File: src/rtl/layer_router_pkg.sv
// Shared constants for layer_stream_router: APB register map, layer select
// codes, FSM states and STATUS bit positions.
package layer_router_pkg;

    localparam logic [31:0] ADDR_CTRL      = 32'h00;
    localparam logic [31:0] ADDR_STATUS    = 32'h04;
    localparam logic [31:0] ADDR_IN_CNT    = 32'h08;
    localparam logic [31:0] ADDR_OUT_CNT   = 32'h0C;
    localparam logic [31:0] ADDR_STALL_CNT = 32'h10;

    localparam logic [1:0] SEL_FC      = 2'd0;
    localparam logic [1:0] SEL_CONV    = 2'd1;
    localparam logic [1:0] SEL_POOL    = 2'd2;
    localparam logic [1:0] SEL_ILLEGAL = 2'd3;

    localparam int CTRL_START_BIT = 4;
    localparam int STATUS_BUSY    = 0;
    localparam int STATUS_ERR     = 1;
    localparam int STATUS_DONE    = 2;

    typedef enum logic [1:0] {
        IDLE    = 2'd0,
        RUN     = 2'd1,
        DONE_ST = 2'd2
    } state_e;

    function automatic logic [2:0] sel_onehot(input logic [1:0] sel);
        return 3'b001 << sel;
    endfunction

endpackage

File: src/rtl/axis_reg_slice.sv
// Two-entry AXI-Stream skid buffer. Upstream ready comes only from the
// registered occupancy, so no combinational path from m_ready_i to s_ready_o.
module axis_reg_slice #(
    parameter int WIDTH = 33
) (
    input  logic             clk_i,
    input  logic             rst_i,
    input  logic [WIDTH-1:0] s_data_i,
    input  logic             s_valid_i,
    output logic             s_ready_o,
    output logic [WIDTH-1:0] m_data_o,
    output logic             m_valid_o,
    input  logic             m_ready_i
);

    logic [WIDTH-1:0] head_q, head_d, tail_q, tail_d;
    logic [1:0]       cnt_q, cnt_d;
    logic             push, pop;

    assign s_ready_o = (cnt_q != 2'd2);
    assign m_valid_o = (cnt_q != 2'd0);
    assign m_data_o  = head_q;
    assign push      = s_valid_i & s_ready_o;
    assign pop       = m_valid_o & m_ready_i;

    always_comb begin
        head_d = head_q;
        tail_d = tail_q;
        cnt_d  = cnt_q;
        case ({push, pop})
            2'b10: begin
                if (cnt_q == 2'd0) head_d = s_data_i;
                else               tail_d = s_data_i;
                cnt_d = cnt_q + 2'd1;
            end
            2'b01: begin
                head_d = tail_q;
                cnt_d  = cnt_q - 2'd1;
            end
            // simultaneous push/pop only happens with one entry held
            2'b11: head_d = s_data_i;
            default: ;
        endcase
    end

    always_ff @(posedge clk_i or posedge rst_i) begin
        if (rst_i) begin
            head_q <= '0;
            tail_q <= '0;
            cnt_q  <= 2'd0;
        end else begin
            head_q <= head_d;
            tail_q <= tail_d;
            cnt_q  <= cnt_d;
        end
    end

endmodule

File: src/rtl/layer_stream_router.sv
// Routes the DMA stream pair to one of FC/Conv/Pool per APB-started job.
// Define ROUTER_PERF_CNT_EN to build the IN/OUT/STALL performance counters.
module layer_stream_router
    import layer_router_pkg::*;
#(
    parameter int C_S00_AXIS_TDATA_WIDTH = 32
) (
    input  logic                                CLK,
    input  logic                                RESET,
    input  logic [C_S00_AXIS_TDATA_WIDTH-1:0]   S_AXIS_TDATA,
    input  logic                                S_AXIS_TLAST,
    input  logic                                S_AXIS_TVALID,
    output logic                                S_AXIS_TREADY,
    output logic [C_S00_AXIS_TDATA_WIDTH-1:0]   M_AXIS_TDATA,
    output logic                                M_AXIS_TLAST,
    output logic                                M_AXIS_TVALID,
    input  logic                                M_AXIS_TREADY,
    output logic [C_S00_AXIS_TDATA_WIDTH-1:0]   L_M_AXIS_TDATA,
    output logic                                L_M_AXIS_TLAST,
    output logic [2:0]                          L_M_AXIS_TVALID,
    input  logic [2:0]                          L_M_AXIS_TREADY,
    input  logic [3*C_S00_AXIS_TDATA_WIDTH-1:0] L_S_AXIS_TDATA,
    input  logic [2:0]                          L_S_AXIS_TLAST,
    input  logic [2:0]                          L_S_AXIS_TVALID,
    output logic [2:0]                          L_S_AXIS_TREADY,
    input  logic [31:0]                         PADDR,
    input  logic                                PSEL,
    input  logic                                PENABLE,
    input  logic                                PWRITE,
    input  logic [31:0]                         PWDATA,
    output logic [31:0]                         PRDATA,
    output logic                                PREADY,
    output logic                                PSLVERR
);

    localparam int W = C_S00_AXIS_TDATA_WIDTH;

    state_e      state_q, state_d;
    logic [1:0]  sel_q;
    logic        in_done_q, done_q, err_q;
    logic        busy, fwd_open, ret_open;
    logic        s_hs, m_hs, out_last_hs;

    logic        fwd_s_ready, fwd_m_valid, fwd_m_ready;
    logic [W:0]  fwd_m_data;
    logic        ret_s_ready, ret_s_valid;
    logic [W:0]  ret_m_data;
    logic [W-1:0] ls_data;
    logic        ls_last, ls_valid;

    logic        apb_acc, apb_wr, apb_rd;
    logic        is_ctrl, is_status, is_perf;
    logic        start_req, start_ok, wr_err, rd_err;
    logic [31:0] perf_rdata;
    logic        unused_pwdata;

    assign busy     = (state_q != IDLE);
    assign fwd_open = (state_q == RUN) & ~in_done_q;
    assign ret_open = (state_q == RUN);

    // ---------------- forward path: DMA -> selected layer
    assign S_AXIS_TREADY = fwd_s_ready & fwd_open;
    assign s_hs          = S_AXIS_TVALID & S_AXIS_TREADY;
    assign fwd_m_ready   = |(L_M_AXIS_TREADY & sel_onehot(sel_q));

    axis_reg_slice #(.WIDTH(W + 1)) u_fwd (
        .clk_i     (CLK),
        .rst_i     (RESET),
        .s_data_i  ({S_AXIS_TLAST, S_AXIS_TDATA}),
        .s_valid_i (S_AXIS_TVALID & fwd_open),
        .s_ready_o (fwd_s_ready),
        .m_data_o  (fwd_m_data),
        .m_valid_o (fwd_m_valid),
        .m_ready_i (fwd_m_ready)
    );

    assign {L_M_AXIS_TLAST, L_M_AXIS_TDATA} = fwd_m_data;
    assign L_M_AXIS_TVALID = {3{fwd_m_valid}} & sel_onehot(sel_q);

    // ---------------- return path: selected layer -> DMA
    always_comb begin
        ls_data  = '0;
        ls_last  = 1'b0;
        ls_valid = 1'b0;
        case (sel_q)
            SEL_FC:   begin ls_data = L_S_AXIS_TDATA[0*W +: W]; ls_last = L_S_AXIS_TLAST[0]; ls_valid = L_S_AXIS_TVALID[0]; end
            SEL_CONV: begin ls_data = L_S_AXIS_TDATA[1*W +: W]; ls_last = L_S_AXIS_TLAST[1]; ls_valid = L_S_AXIS_TVALID[1]; end
            SEL_POOL: begin ls_data = L_S_AXIS_TDATA[2*W +: W]; ls_last = L_S_AXIS_TLAST[2]; ls_valid = L_S_AXIS_TVALID[2]; end
            default: ;
        endcase
    end

    assign ret_s_valid     = ls_valid & ret_open;
    assign L_S_AXIS_TREADY = {3{ret_s_ready & ret_open}} & sel_onehot(sel_q);

    axis_reg_slice #(.WIDTH(W + 1)) u_ret (
        .clk_i     (CLK),
        .rst_i     (RESET),
        .s_data_i  ({ls_last, ls_data}),
        .s_valid_i (ret_s_valid),
        .s_ready_o (ret_s_ready),
        .m_data_o  (ret_m_data),
        .m_valid_o (M_AXIS_TVALID),
        .m_ready_i (M_AXIS_TREADY)
    );

    assign {M_AXIS_TLAST, M_AXIS_TDATA} = ret_m_data;
    assign m_hs        = M_AXIS_TVALID & M_AXIS_TREADY;
    assign out_last_hs = (state_q == RUN) & m_hs & M_AXIS_TLAST;

    // ---------------- APB decode (zero wait states)
    assign apb_acc   = PSEL & PENABLE;
    assign apb_wr    = apb_acc & PWRITE;
    assign apb_rd    = apb_acc & ~PWRITE;
    assign is_ctrl   = (PADDR == ADDR_CTRL);
    assign is_status = (PADDR == ADDR_STATUS);
    assign is_perf   = (PADDR == ADDR_IN_CNT) | (PADDR == ADDR_OUT_CNT) | (PADDR == ADDR_STALL_CNT);
    assign start_req = apb_wr & is_ctrl & PWDATA[CTRL_START_BIT];
    assign start_ok  = start_req & ~busy & (PWDATA[1:0] != SEL_ILLEGAL);
    assign wr_err    = apb_wr & (~is_ctrl | (start_req & (busy | (PWDATA[1:0] == SEL_ILLEGAL))));
    assign rd_err    = apb_rd & ~(is_ctrl | is_status | is_perf);
    assign PSLVERR   = wr_err | rd_err;
    assign PREADY    = 1'b1;
    assign unused_pwdata = ^{PWDATA[31:5], PWDATA[3:2]};

    always_comb begin
        PRDATA = '0;
        if (apb_rd) begin
            if (is_ctrl) begin
                PRDATA[1:0] = sel_q;
            end else if (is_status) begin
                PRDATA[STATUS_BUSY] = busy;
                PRDATA[STATUS_ERR]  = err_q;
                PRDATA[STATUS_DONE] = done_q;
            end else if (is_perf) begin
                PRDATA = perf_rdata;
            end
        end
    end

    // ---------------- job FSM
    always_comb begin
        state_d = state_q;
        case (state_q)
            IDLE:    if (start_ok) state_d = RUN;
            RUN:     if (out_last_hs) state_d = DONE_ST;
            DONE_ST: state_d = IDLE;
            default: state_d = IDLE;
        endcase
    end

    always_ff @(posedge CLK or posedge RESET) begin
        if (RESET) state_q <= IDLE;
        else       state_q <= state_d;
    end

    always_ff @(posedge CLK or posedge RESET) begin
        if (RESET) begin
            sel_q     <= SEL_FC;
            in_done_q <= 1'b0;
            done_q    <= 1'b0;
            err_q     <= 1'b0;
        end else begin
            if (start_ok) begin
                sel_q     <= PWDATA[1:0];
                in_done_q <= 1'b0;
                done_q    <= 1'b0;
                err_q     <= 1'b0;
            end else begin
                if (s_hs & S_AXIS_TLAST) in_done_q <= 1'b1;
                if (out_last_hs)         done_q    <= 1'b1;
                if (wr_err)              err_q     <= 1'b1;
            end
        end
    end

`ifdef ROUTER_PERF_CNT_EN
    logic [31:0] in_cnt_q, out_cnt_q, stall_cnt_q;

    always_ff @(posedge CLK or posedge RESET) begin
        if (RESET) begin
            in_cnt_q    <= '0;
            out_cnt_q   <= '0;
            stall_cnt_q <= '0;
        end else if (start_ok) begin
            in_cnt_q    <= '0;
            out_cnt_q   <= '0;
            stall_cnt_q <= '0;
        end else begin
            if (s_hs)                            in_cnt_q    <= in_cnt_q + 32'd1;
            if (m_hs)                            out_cnt_q   <= out_cnt_q + 32'd1;
            if (M_AXIS_TVALID & ~M_AXIS_TREADY)  stall_cnt_q <= stall_cnt_q + 32'd1;
        end
    end

    always_comb begin
        perf_rdata = '0;
        if (PADDR == ADDR_IN_CNT)         perf_rdata = in_cnt_q;
        else if (PADDR == ADDR_OUT_CNT)   perf_rdata = out_cnt_q;
        else if (PADDR == ADDR_STALL_CNT) perf_rdata = stall_cnt_q;
    end
`else
    assign perf_rdata = '0;
`endif

endmodule

File: config.mk
export PLATFORM = ihp-sg13g2
export DESIGN_NAME = layer_stream_router
export DESIGN_NICKNAME = d
export VERILOG_FILES = /design/src/rtl/layer_router_pkg.sv /design/src/rtl/axis_reg_slice.sv /design/src/rtl/layer_stream_router.sv
export SDC_FILE = /design/constraint.sdc
export NUM_CORES = 1
export LEC_CHECK = 0
export BUFFER_PORTS_ARGS = -buffer_cell sg13g2_buf_2
export CAP_MARGIN = 15
export CORE_MARGIN = 25
export CORE_UTILIZATION = 41
export CTS_CLUSTER_DIAMETER = 30
export DETAILED_ROUTE_END_ITERATION = 16
export PLACE_DENSITY = 0.69
export SLEW_MARGIN = 0
export SYNTH_ARGS = -nofsm -noshare
export SYNTH_HDL_FRONTEND = slang
export SYNTH_SLANG_ARGS = --single-unit
File: constraint.sdc
create_clock -name CLK -period 3.6 [get_ports CLK]
set_input_delay 0.54 -clock CLK [delete_from_list [all_inputs] [get_ports CLK]]
set_output_delay 0.54 -clock CLK [all_outputs]
set_load 0.01 [all_outputs]
== Word-level counts from Yosys, hierarchy flattened ==
Cells that the tools add are included.
Storage, ports and cells
  output and inout port bits: 108
  bits in registers: 143
  logic and storage cells: 120
  input port bits: 209
Cells by class
  bitwise logic cells: 40
  add/subtract/negate cells: 4
  mux-type cells: 22
  reductions and logical operators: 21
  shifts and indexed selects: 1
  equality and inequality tests: 21
Operator list (count)
  33-bit one-hot mux with 3 select lines: 2
  32-bit one-hot mux with 3 select lines: 1
  33-bit 2-to-1 mux: 2
  32-bit by 4-bit == test with 1-bit output, second input constant: 2
  32-bit by 3-bit == test with 1-bit output, second input constant: 1
  32-bit by 5-bit == test with 1-bit output, second input constant: 1
  32-bit logical NOT: 1
  1-bit AND: 23
  2-bit nonzero test: 8
  2-bit == test, second input constant: 6
  2-bit one-hot mux with 2 select lines: 3
  2-bit AND reduction: 5
  3-bit AND: 3
  2-bit by 1-bit == test with 1-bit output, second input constant: 4
  2-bit logical NOT: 4
  2-bit != test, second input constant: 4
  1-bit 2-to-1 mux: 7
  1-bit NOT: 7
  1-bit bitwise OR: 7
  2-bit 2-to-1 mux: 3
  3-bit 2-to-1 mux: 2
  2-bit by 1-bit != test with 1-bit output, second input constant: 3
  1-bit one-hot mux with 3 select lines: 2
  3-bit nonzero test: 2
  other kinds (4): 6

== Logic depth before layout (Yosys ltp) ==
Gate-level depths: netlist (run 1).
  depth after elaboration: 9
  gate-level depth with buffers: 10
  gate-level depth less buffers: 6

== Hierarchy ==
A second synthesis (run 1) with hierarchy kept.
Unflattened totals
  cells, all modules: 796
  area total of the unflattened synthesis: 13538.3 µm²
By module, submodules not included
  axis_reg_slice: sequential area each 3331.2 µm², times used 2, area each 5489.1 µm², cells an instance 269
  layer_stream_router: sequential area each 342.9 µm², times used 1, area each 2560.1 µm², cells an instance 258

== Worst setup path before layout (run 1) ==
Ideal clock, no wire load.
  path kind: input -> output
  from: input port PADDR[19]
  to: output port PRDATA[1]
  path buffers: 0
  data required time: 3.060 ns
  data arrival time: 1.169 ns
  stages on the path: 5
  setup slack: 1.891 ns
  cells stage by stage: nor4_1 nand4_1 nor2_1 nand3_1 nor2_1
Between the ends
  word-level cells in the longest chain between the ends: 4
  elaborated cells on any way between the ends: 5
  those cells by class: eq/ne: 1; mux: 3; reduce/logical: 1
Ends and longest elaborated chain
  from (decl): RTL line layer_stream_router.sv:26  | input logic [31:0] PADDR,
  32-bit by 3-bit == test with 1-bit output: RTL line layer_stream_router.sv:116  | assign is_status = (PADDR == ADDR_STATUS);
  3-bit 2-to-1 mux: RTL line layer_stream_router.sv:131  | end else if (is_status) begin
  2-bit 2-to-1 mux (*): RTL line layer_stream_router.sv:129  | if (is_ctrl) begin
  3-bit 2-to-1 mux (*): RTL line layer_stream_router.sv:128  | if (apb_rd) begin
  to (decl): RTL line layer_stream_router.sv:31  | output logic [31:0] PRDATA,
Every way passes the cells marked *; elsewhere a longest branch is shown, timed or not.

== Worst setup path after layout (run 1) ==
  from: register state_q[1]
  to: output port L_S_AXIS_TREADY[1]
Between the ends
  word-level cells in the longest chain between the ends: 3
Ends and longest elaborated chain
  from (decl): RTL line layer_stream_router.sv:38  | state_e state_q, state_d;
  from (signal assigned): RTL line layer_stream_router.sv:154  | else state_q <= state_d;
  2-bit by 1-bit == test with 1-bit output: RTL line layer_stream_router.sv:59  | assign ret_open = (state_q == RUN);
  1-bit AND: RTL line layer_stream_router.sv:94  | assign L_S_AXIS_TREADY = {3{ret_s_ready & ret_open}} & sel_onehot(sel_q);
  3-bit AND: RTL line layer_stream_router.sv:94
  to (decl): RTL line layer_stream_router.sv:25  | output logic [2:0] L_S_AXIS_TREADY,
Every way passes these cells.

==> results of run 1 <==
placed cells by master, fill, tap and decap left out, drive strengths merged, types with 6 or more instances in the layout:
master  count
a21oi      46
a22oi     100
buf       406
dfrbpq    143
inv        23
mux2       73
nand2     140
nand3      36
nor2       15
nor2b       8
nor3        6
nor4        6
o21ai      70
tielo      29
worst max-delay path, stage by stage (launching register included):
cell,delay [ns]
dfrbpq_1,0.18
nand2b_1,0.11
a21oi_1,0.30
buf_1,0.20
buf_1,0.18
and2_1,0.12
buf_2,0.09
worst paths after layout:
kind | from | end | slack [ns] | cells past startpoint
max in group asynchronous | RESET | u_ret.m_data_o[32] | 2.17 | 6
setup / recovery | state_q[1] | L_S_AXIS_TREADY[1] | 1.50 | 6
hold reg to reg | u_fwd.m_data_o[2] | u_fwd.m_data_o[2] | 0.28 | 2
min in group asynchronous | RESET | u_ret.m_data_o[20] | 0.62 | 3
setup reg to reg | sel_q[0] | u_fwd.m_data_o[5] | 1.61 | 8
hold / removal | u_fwd.m_data_o[2] | u_fwd.m_data_o[2] | 0.28 | 2
cell families after synthesis:
group | Yosys count | synth area share
mux | 73 | 0.0981
simple gates | 231 | 0.139
buf+inv | 102 | 0.0790
compound gates | 218 | 0.161
flops | 143 | 0.519
other cells | 2 | 0.00108
xor+xnor | 3 | 0.00323
sequential cells by signal, indices dropped and copies added (netlist names), 2 cells and up:
signal,count
u_fwd.m_data_o,33
u_fwd.tail_q,33
u_ret.m_data_o,33
u_ret.tail_q,33
sel_q,2
state_q,2
u_fwd.cnt_q,2
u_ret.cnt_q,2
per-stage QoR:
step | setup WS, ns | power [W]
final | 1.50 | 0.00645
after global routing | 1.39 | 0.00676
after CTS | 1.49 | 0.00649
after detailed placement | 1.33 | 0.00458
after global placement | 1.34 | 0.00454
after floorplan | 0.413 | 0.00405
final cells by class:
cell class | instances | area share
sequential | 143 | 0.404
multi-input combinational | 525 | 0.312
timing repair buffer | 357 | 0.177
clock buffer | 49 | 0.0868
tie | 30 | 0.0126
clock inverter | 15 | 0.00471
inverter | 8 | 0.00283
power by group through the flow:
stage	clock (W)	combinational [W]	sequential, W
after floorplan	0	0.000735	0.00331
after global placement	0	0.00127	0.00328
after detailed placement	0	0.00129	0.00329
after CTS	0.00191	0.00130	0.00328
after global routing	0.00200	0.00144	0.00332
final	0.00189	0.00128	0.00327
layer usage:
layer	vias to the layer above	GRT usage
Metal3	95	0.134
Metal2	3018	0.205
Metal1	3515	-
Metal4	0	0
Metal5	-	0
==> reports/results.ini, run 1 <==
[layout]
drive_gt1_frac = 0.280
stdcell_area_sq_um = 17300
area_growth_pct = 28.4
final_cells = 1127
diodes = 0
seq_area_sq_um = 7010
multi_input_area_sq_um = 5410
final_util = 0.539
n_fill_cell = 1815
num-nets-final = 1323

[sta]
drv_fanout = 1
hold_viol_final = 0
post-route-period-util = 0.582
tns_ns = 0
setup_viol = 0
rsz0062_at_grt = false
slew_viol_final = 0
clock_skew_ns = 0.00364
timing.hold.ws_ns = 0.276
slew_headroom = 0.833
worst_pin_slew_ns = 0.419
finalCriticalPeriod_ns = 2.10
fmaxAchievable_ghz = 0.477

[cts]
htree_levels = 5
cts_root_buffer = buf_8
cts_setup_buffers = 0
holdBufCountCts = 0
cts_tree = built
cts_resized = 0
cts_sinks = 143
clk_latency_ns = 0.37
clk_pin_slew_ns = 0.03
cts-buffers-inserted = 49
clockBufferDepth = 3

[drt]
dr_wl_metal3_um = 15100
ant_nets = 0
drt-metal2-wl_um = 18500
drcViolationCount = 0
drt_wl_total_um = 34300
wl_metal4_um = 633
dr.pass1.iters = 4
top_layer_used = Metal4
vias_per_cell = 5.88
drt_iter0_markers = 259
wl_per_cell_um = 30.4
vias = 6628

[logic_synthesis]
synth_common_cells = dfrbpq_1 (143), nand2_1 (138), a22oi_1 (100), mux2_1 (73), o21ai_1 (70)
synth.top_cell.area_share = 0.519
synth_area_leaders = dfrbpq_1 (52%), mux2_1 (9.8%), a22oi_1 (8.0%)
synth_area_leader_cell = dfrbpq_1
avgSynthCellArea_sq_um = 17.5
synthCells = 772
ys_ff_latch = 143
ys_types = 34
yosysWarnings = 1
synth_most_common_cell = dfrbpq_1
syn_area_sq_um = 13500
yosysSeqAreaShare = 0.519
ys.flop_type = dfrbpq_1

[status]
status = finished with violations
failed_checks = max-fanout violations

[floorplanning]
initial_core_util = 0.420
core_area_sq_um = 32100
design.die.area_sq_um = 53600
tap_cells = 0
rows = 47
die_x_um = 231
dieHeight_um = 231
ios = 317

[setup_path]
cp-end-kind = primary output
cp_max_fo = 7
start_kind = flip-flop
criticalPathCategory = flip-flop to primary output
cp_data_required_time_ns = 3.06
cp_data_arrival_time_ns = 1.56

[placement]
gp_congestion = 0.602
postPlaceCellArea_sq_um = 15700
dpl.hpwl_um = 28200
placed_cells_incl_taps = 1063
portBuffers = 257

[global_routing]
grt_max_degree = 17
grt_util_all_layers = 0.0830
antenna_found_initial = 0
grt-ovfl-total = 0
first_global_vias = 7065
grt_pass1_wl_um = 51100

[pwr]
internal_power_w = 0.00494
max-vdd-ir-drop_mv = 5.62
p_per_area_nw_per_um2 = 372
pwr-share-comb = 0.199
netSwitchingPower_w = 0.00151
seqPwrFrac = 0.507
p_sw_frac = 0.234
leakage_nw = 1040
pwr-share-clk = 0.294

[worst_hold_path]
min_path_type = flip-flop to flip-flop

[run]
cap_violations = 0

No activity file was read; power rests on OpenSTA's default activity.
==> run 2, diff against run 1 <==
--- a/config.mk
+++ b/config.mk
@@ -5,13 +5,14 @@
 export SDC_FILE = /design/constraint.sdc
 export NUM_CORES = 1
 export LEC_CHECK = 0
+export ABC_AREA = 1
 export BUFFER_PORTS_ARGS = -buffer_cell sg13g2_buf_2
 export CAP_MARGIN = 15
 export CORE_MARGIN = 25
 export CORE_UTILIZATION = 41
 export CTS_CLUSTER_DIAMETER = 30
 export DETAILED_ROUTE_END_ITERATION = 16
-export PLACE_DENSITY = 0.69
+export PLACE_DENSITY = 0.68
 export SLEW_MARGIN = 0
 export SYNTH_ARGS = -nofsm -noshare
 export SYNTH_HDL_FRONTEND = slang
==> constraint.sdc (replaced) <==
create_clock -name CLK -period 2.1 [get_ports CLK]
set_input_delay 0.315 -clock CLK [delete_from_list [all_inputs] [get_ports CLK]]
set_output_delay 0.315 -clock CLK [all_outputs]
set_load 0.01 [all_outputs]
==> reports/results.ini, run 2 <==
[status]
status = finished with violations
failed_checks = max-fanout violations

[global_routing]
antenna_found_initial = 0
grt-ovfl-total = 0
first_global_vias = 7393
grt_max_degree = 17
grt_pass1_wl_um = 54400
grt_util_all_layers = 0.0881

[logic_synthesis]
synth_comb_area_leader = simple AND/OR/NAND/NOR gates
avgSynthCellArea_sq_um = 15.7
ys_ff_latch = 143
synth.top_cell.area_share = 0.512
synth_compound_area_frac = 0.107
ys.flop_type = dfrbpq_1
yosys.area_share.simple = 0.241
synth_area_leader_cell = dfrbpq_1
synth_common_cells = nand2_1 (152), dfrbpq_1 (143), o21ai_1 (101), nand3_1 (79), buf_1 (65)
synth_mux_area_frac = 0.0437
yosysSeqAreaShare = 0.512
synthCells = 875
synth_area_leaders = dfrbpq_1 (51%), nand2_1 (8.1%), o21ai_1 (6.7%)
syn_area_sq_um = 13700
yosysWarnings = 1
ys_types = 33
synth_most_common_cell = nand2_1
synth_xor_area_frac = 0.00636

[layout]
n_fill_cell = 1840
seq_area_sq_um = 7010
diodes = 0
final_cell_mix = buf_2 (265), nand2_1 (152), dfrbpq_1 (143), buf_1 (105), o21ai_1 (101)
num-nets-final = 1439
multi_input_area_sq_um = 5450
drive_gt1_frac = 0.268
final_common_cell = buf_2
area_growth_pct = 29.9

[sta]
post-route-period-util = 0.860
worst_pin_slew_ns = 0.355
tns_ns = 0
fin_ws_ns = 0.295
slew_viol_final = 0
rsz0062_at_grt = false
hold_viol_final = 0
setup_viol = 0
drv_fanout = 1
clock_skew_ns = 0.00752
fmaxAchievable_ghz = 0.554
finalCriticalPeriod_ns = 1.81
slew_headroom = 0.858

[drt]
dr.pass1.iters = 4
vias = 7054
wl_metal4_um = 619
wl_per_cell_um = 29.5
drt_wl_total_um = 36700
drt_iter0_markers = 378
ant_nets = 0
drt-metal2-wl_um = 20000
dr_wl_metal3_um = 16100
drcViolationCount = 0
vias_per_cell = 5.67

[floorplanning]
ios = 317
tap_cells = 0
initial_core_util = 0.424
die_x_um = 233
core_area_sq_um = 32300
dieHeight_um = 233
design.die.area_sq_um = 54200
rows = 47

[placement]
dp_slack_ns = 0.426
dpl.hpwl_um = 29800
portBuffers = 257
gp_congestion = 0.586

[worst_hold_path]
min_path_type = input port to flip-flop
hold_start = PWDATA[0]

[cts]
clk_latency_ns = 0.37
cts_resized = 0
cts_setup_buffers = 0
htree_levels = 5
cts-buffers-inserted = 49
cts_sinks = 143
cts_root_buffer = buf_8
holdBufCountCts = 0
clockBufferDepth = 3
cts_tree = built
clk_pin_slew_ns = 0.02

[pwr]
max-vdd-ir-drop_mv = 7.32
p_per_area_nw_per_um2 = 564
leakage_nw = 1020

[setup_path]
r2r_end = u_ret.m_data_o[14]
cp_max_fo = 8
cp_data_required_time_ns = 1.78
crit_start = sel_q[0]
r2r-start = sel_q[0]
cp_data_arrival_time_ns = 1.49
endpoint = L_M_AXIS_TVALID[0]
cp-end-kind = primary output
rrSetupSlack_ns = 0.42
rr_worst_depth = 10
start_kind = flip-flop
criticalPathCategory = flip-flop to primary output

[run]
cap_violations = 0

-- run 2: worst min path at each step --
stage,end,slack [ns],cells after the start
2_1_floorplan,u_ret.tail_q[1],0.27,2
3_3_place_gp,u_fwd.m_data_o[13],0.28,2
3_5_place_dp,u_fwd.m_data_o[13],0.28,2
4_1_cts,sel_q[0],0.12,3
5_1_grt,u_fwd.tail_q[17],0.11,2
6_report,sel_q[0],0.14,3
-- run 2: where the power goes --
group	internal, W	total (W)	switching [W]
Clock	0.00228	0.00328	0.00100
Combinational	0.000847	0.00193	0.00108
Sequential	0.00459	0.00482	0.000229
-- run 2: cells by family (layout without fill, tap and decap cells) --
kind of cell,Yosys count,in the layout
AO/OA/AOI/OAI,141,141
XOR/XNOR,6,6
buffers and inverters,155,495
flip-flops,143,143
multiplexers,33,33
other,2,30
AND/OR/NAND/NOR,395,395
-- run 2: metrics by stage --
| stage | power (W) | hold WS [ns] | util | instance area (sq um) | cells |
|---|---|---|---|---|---|
| 2_1_floorplan | 0.00585 | 0.268 | - | 13900 | 903 |
| 3_3_place_gp | 0.00676 | 0.276 | 0.501 | 16200 | 1179 |
| 3_5_place_dp | 0.00680 | 0.281 | 0.501 | 16200 | 1179 |
| 4_1_cts | 0.0101 | 0.121 | 0.550 | 17800 | 1243 |
| 5_1_grt | 0.0105 | 0.112 | 0.550 | 17800 | 1243 |
| 6_report | 0.0100 | 0.136 | 0.550 | 17800 | 1243 |
-- run 2: final cells by class --
type,count,area share
Tie cell,30,0.0122
Clock buffer,49,0.0846
Timing Repair Buffer,370,0.178
Sequential cell,143,0.394
Multi-Input combinational cell,575,0.307
Inverter,61,0.0202
Clock inverter,15,0.00459
-- run 2: worst max-delay path, cell delays in order, from the launching register on --
cell and delay [ns]:
dfrbpq_1 0.22, nor2_1 0.26, buf_1 0.22, buf_1 0.18
nor2b_1 0.13, buf_2 0.11
-- run 2: routing by layer --
metal | part of all wire | global-route usage
Metal5 | 0 | 0
Metal4 | 0.017 | 0
Metal3 | 0.44 | 0.140
Metal2 | 0.54 | 0.220
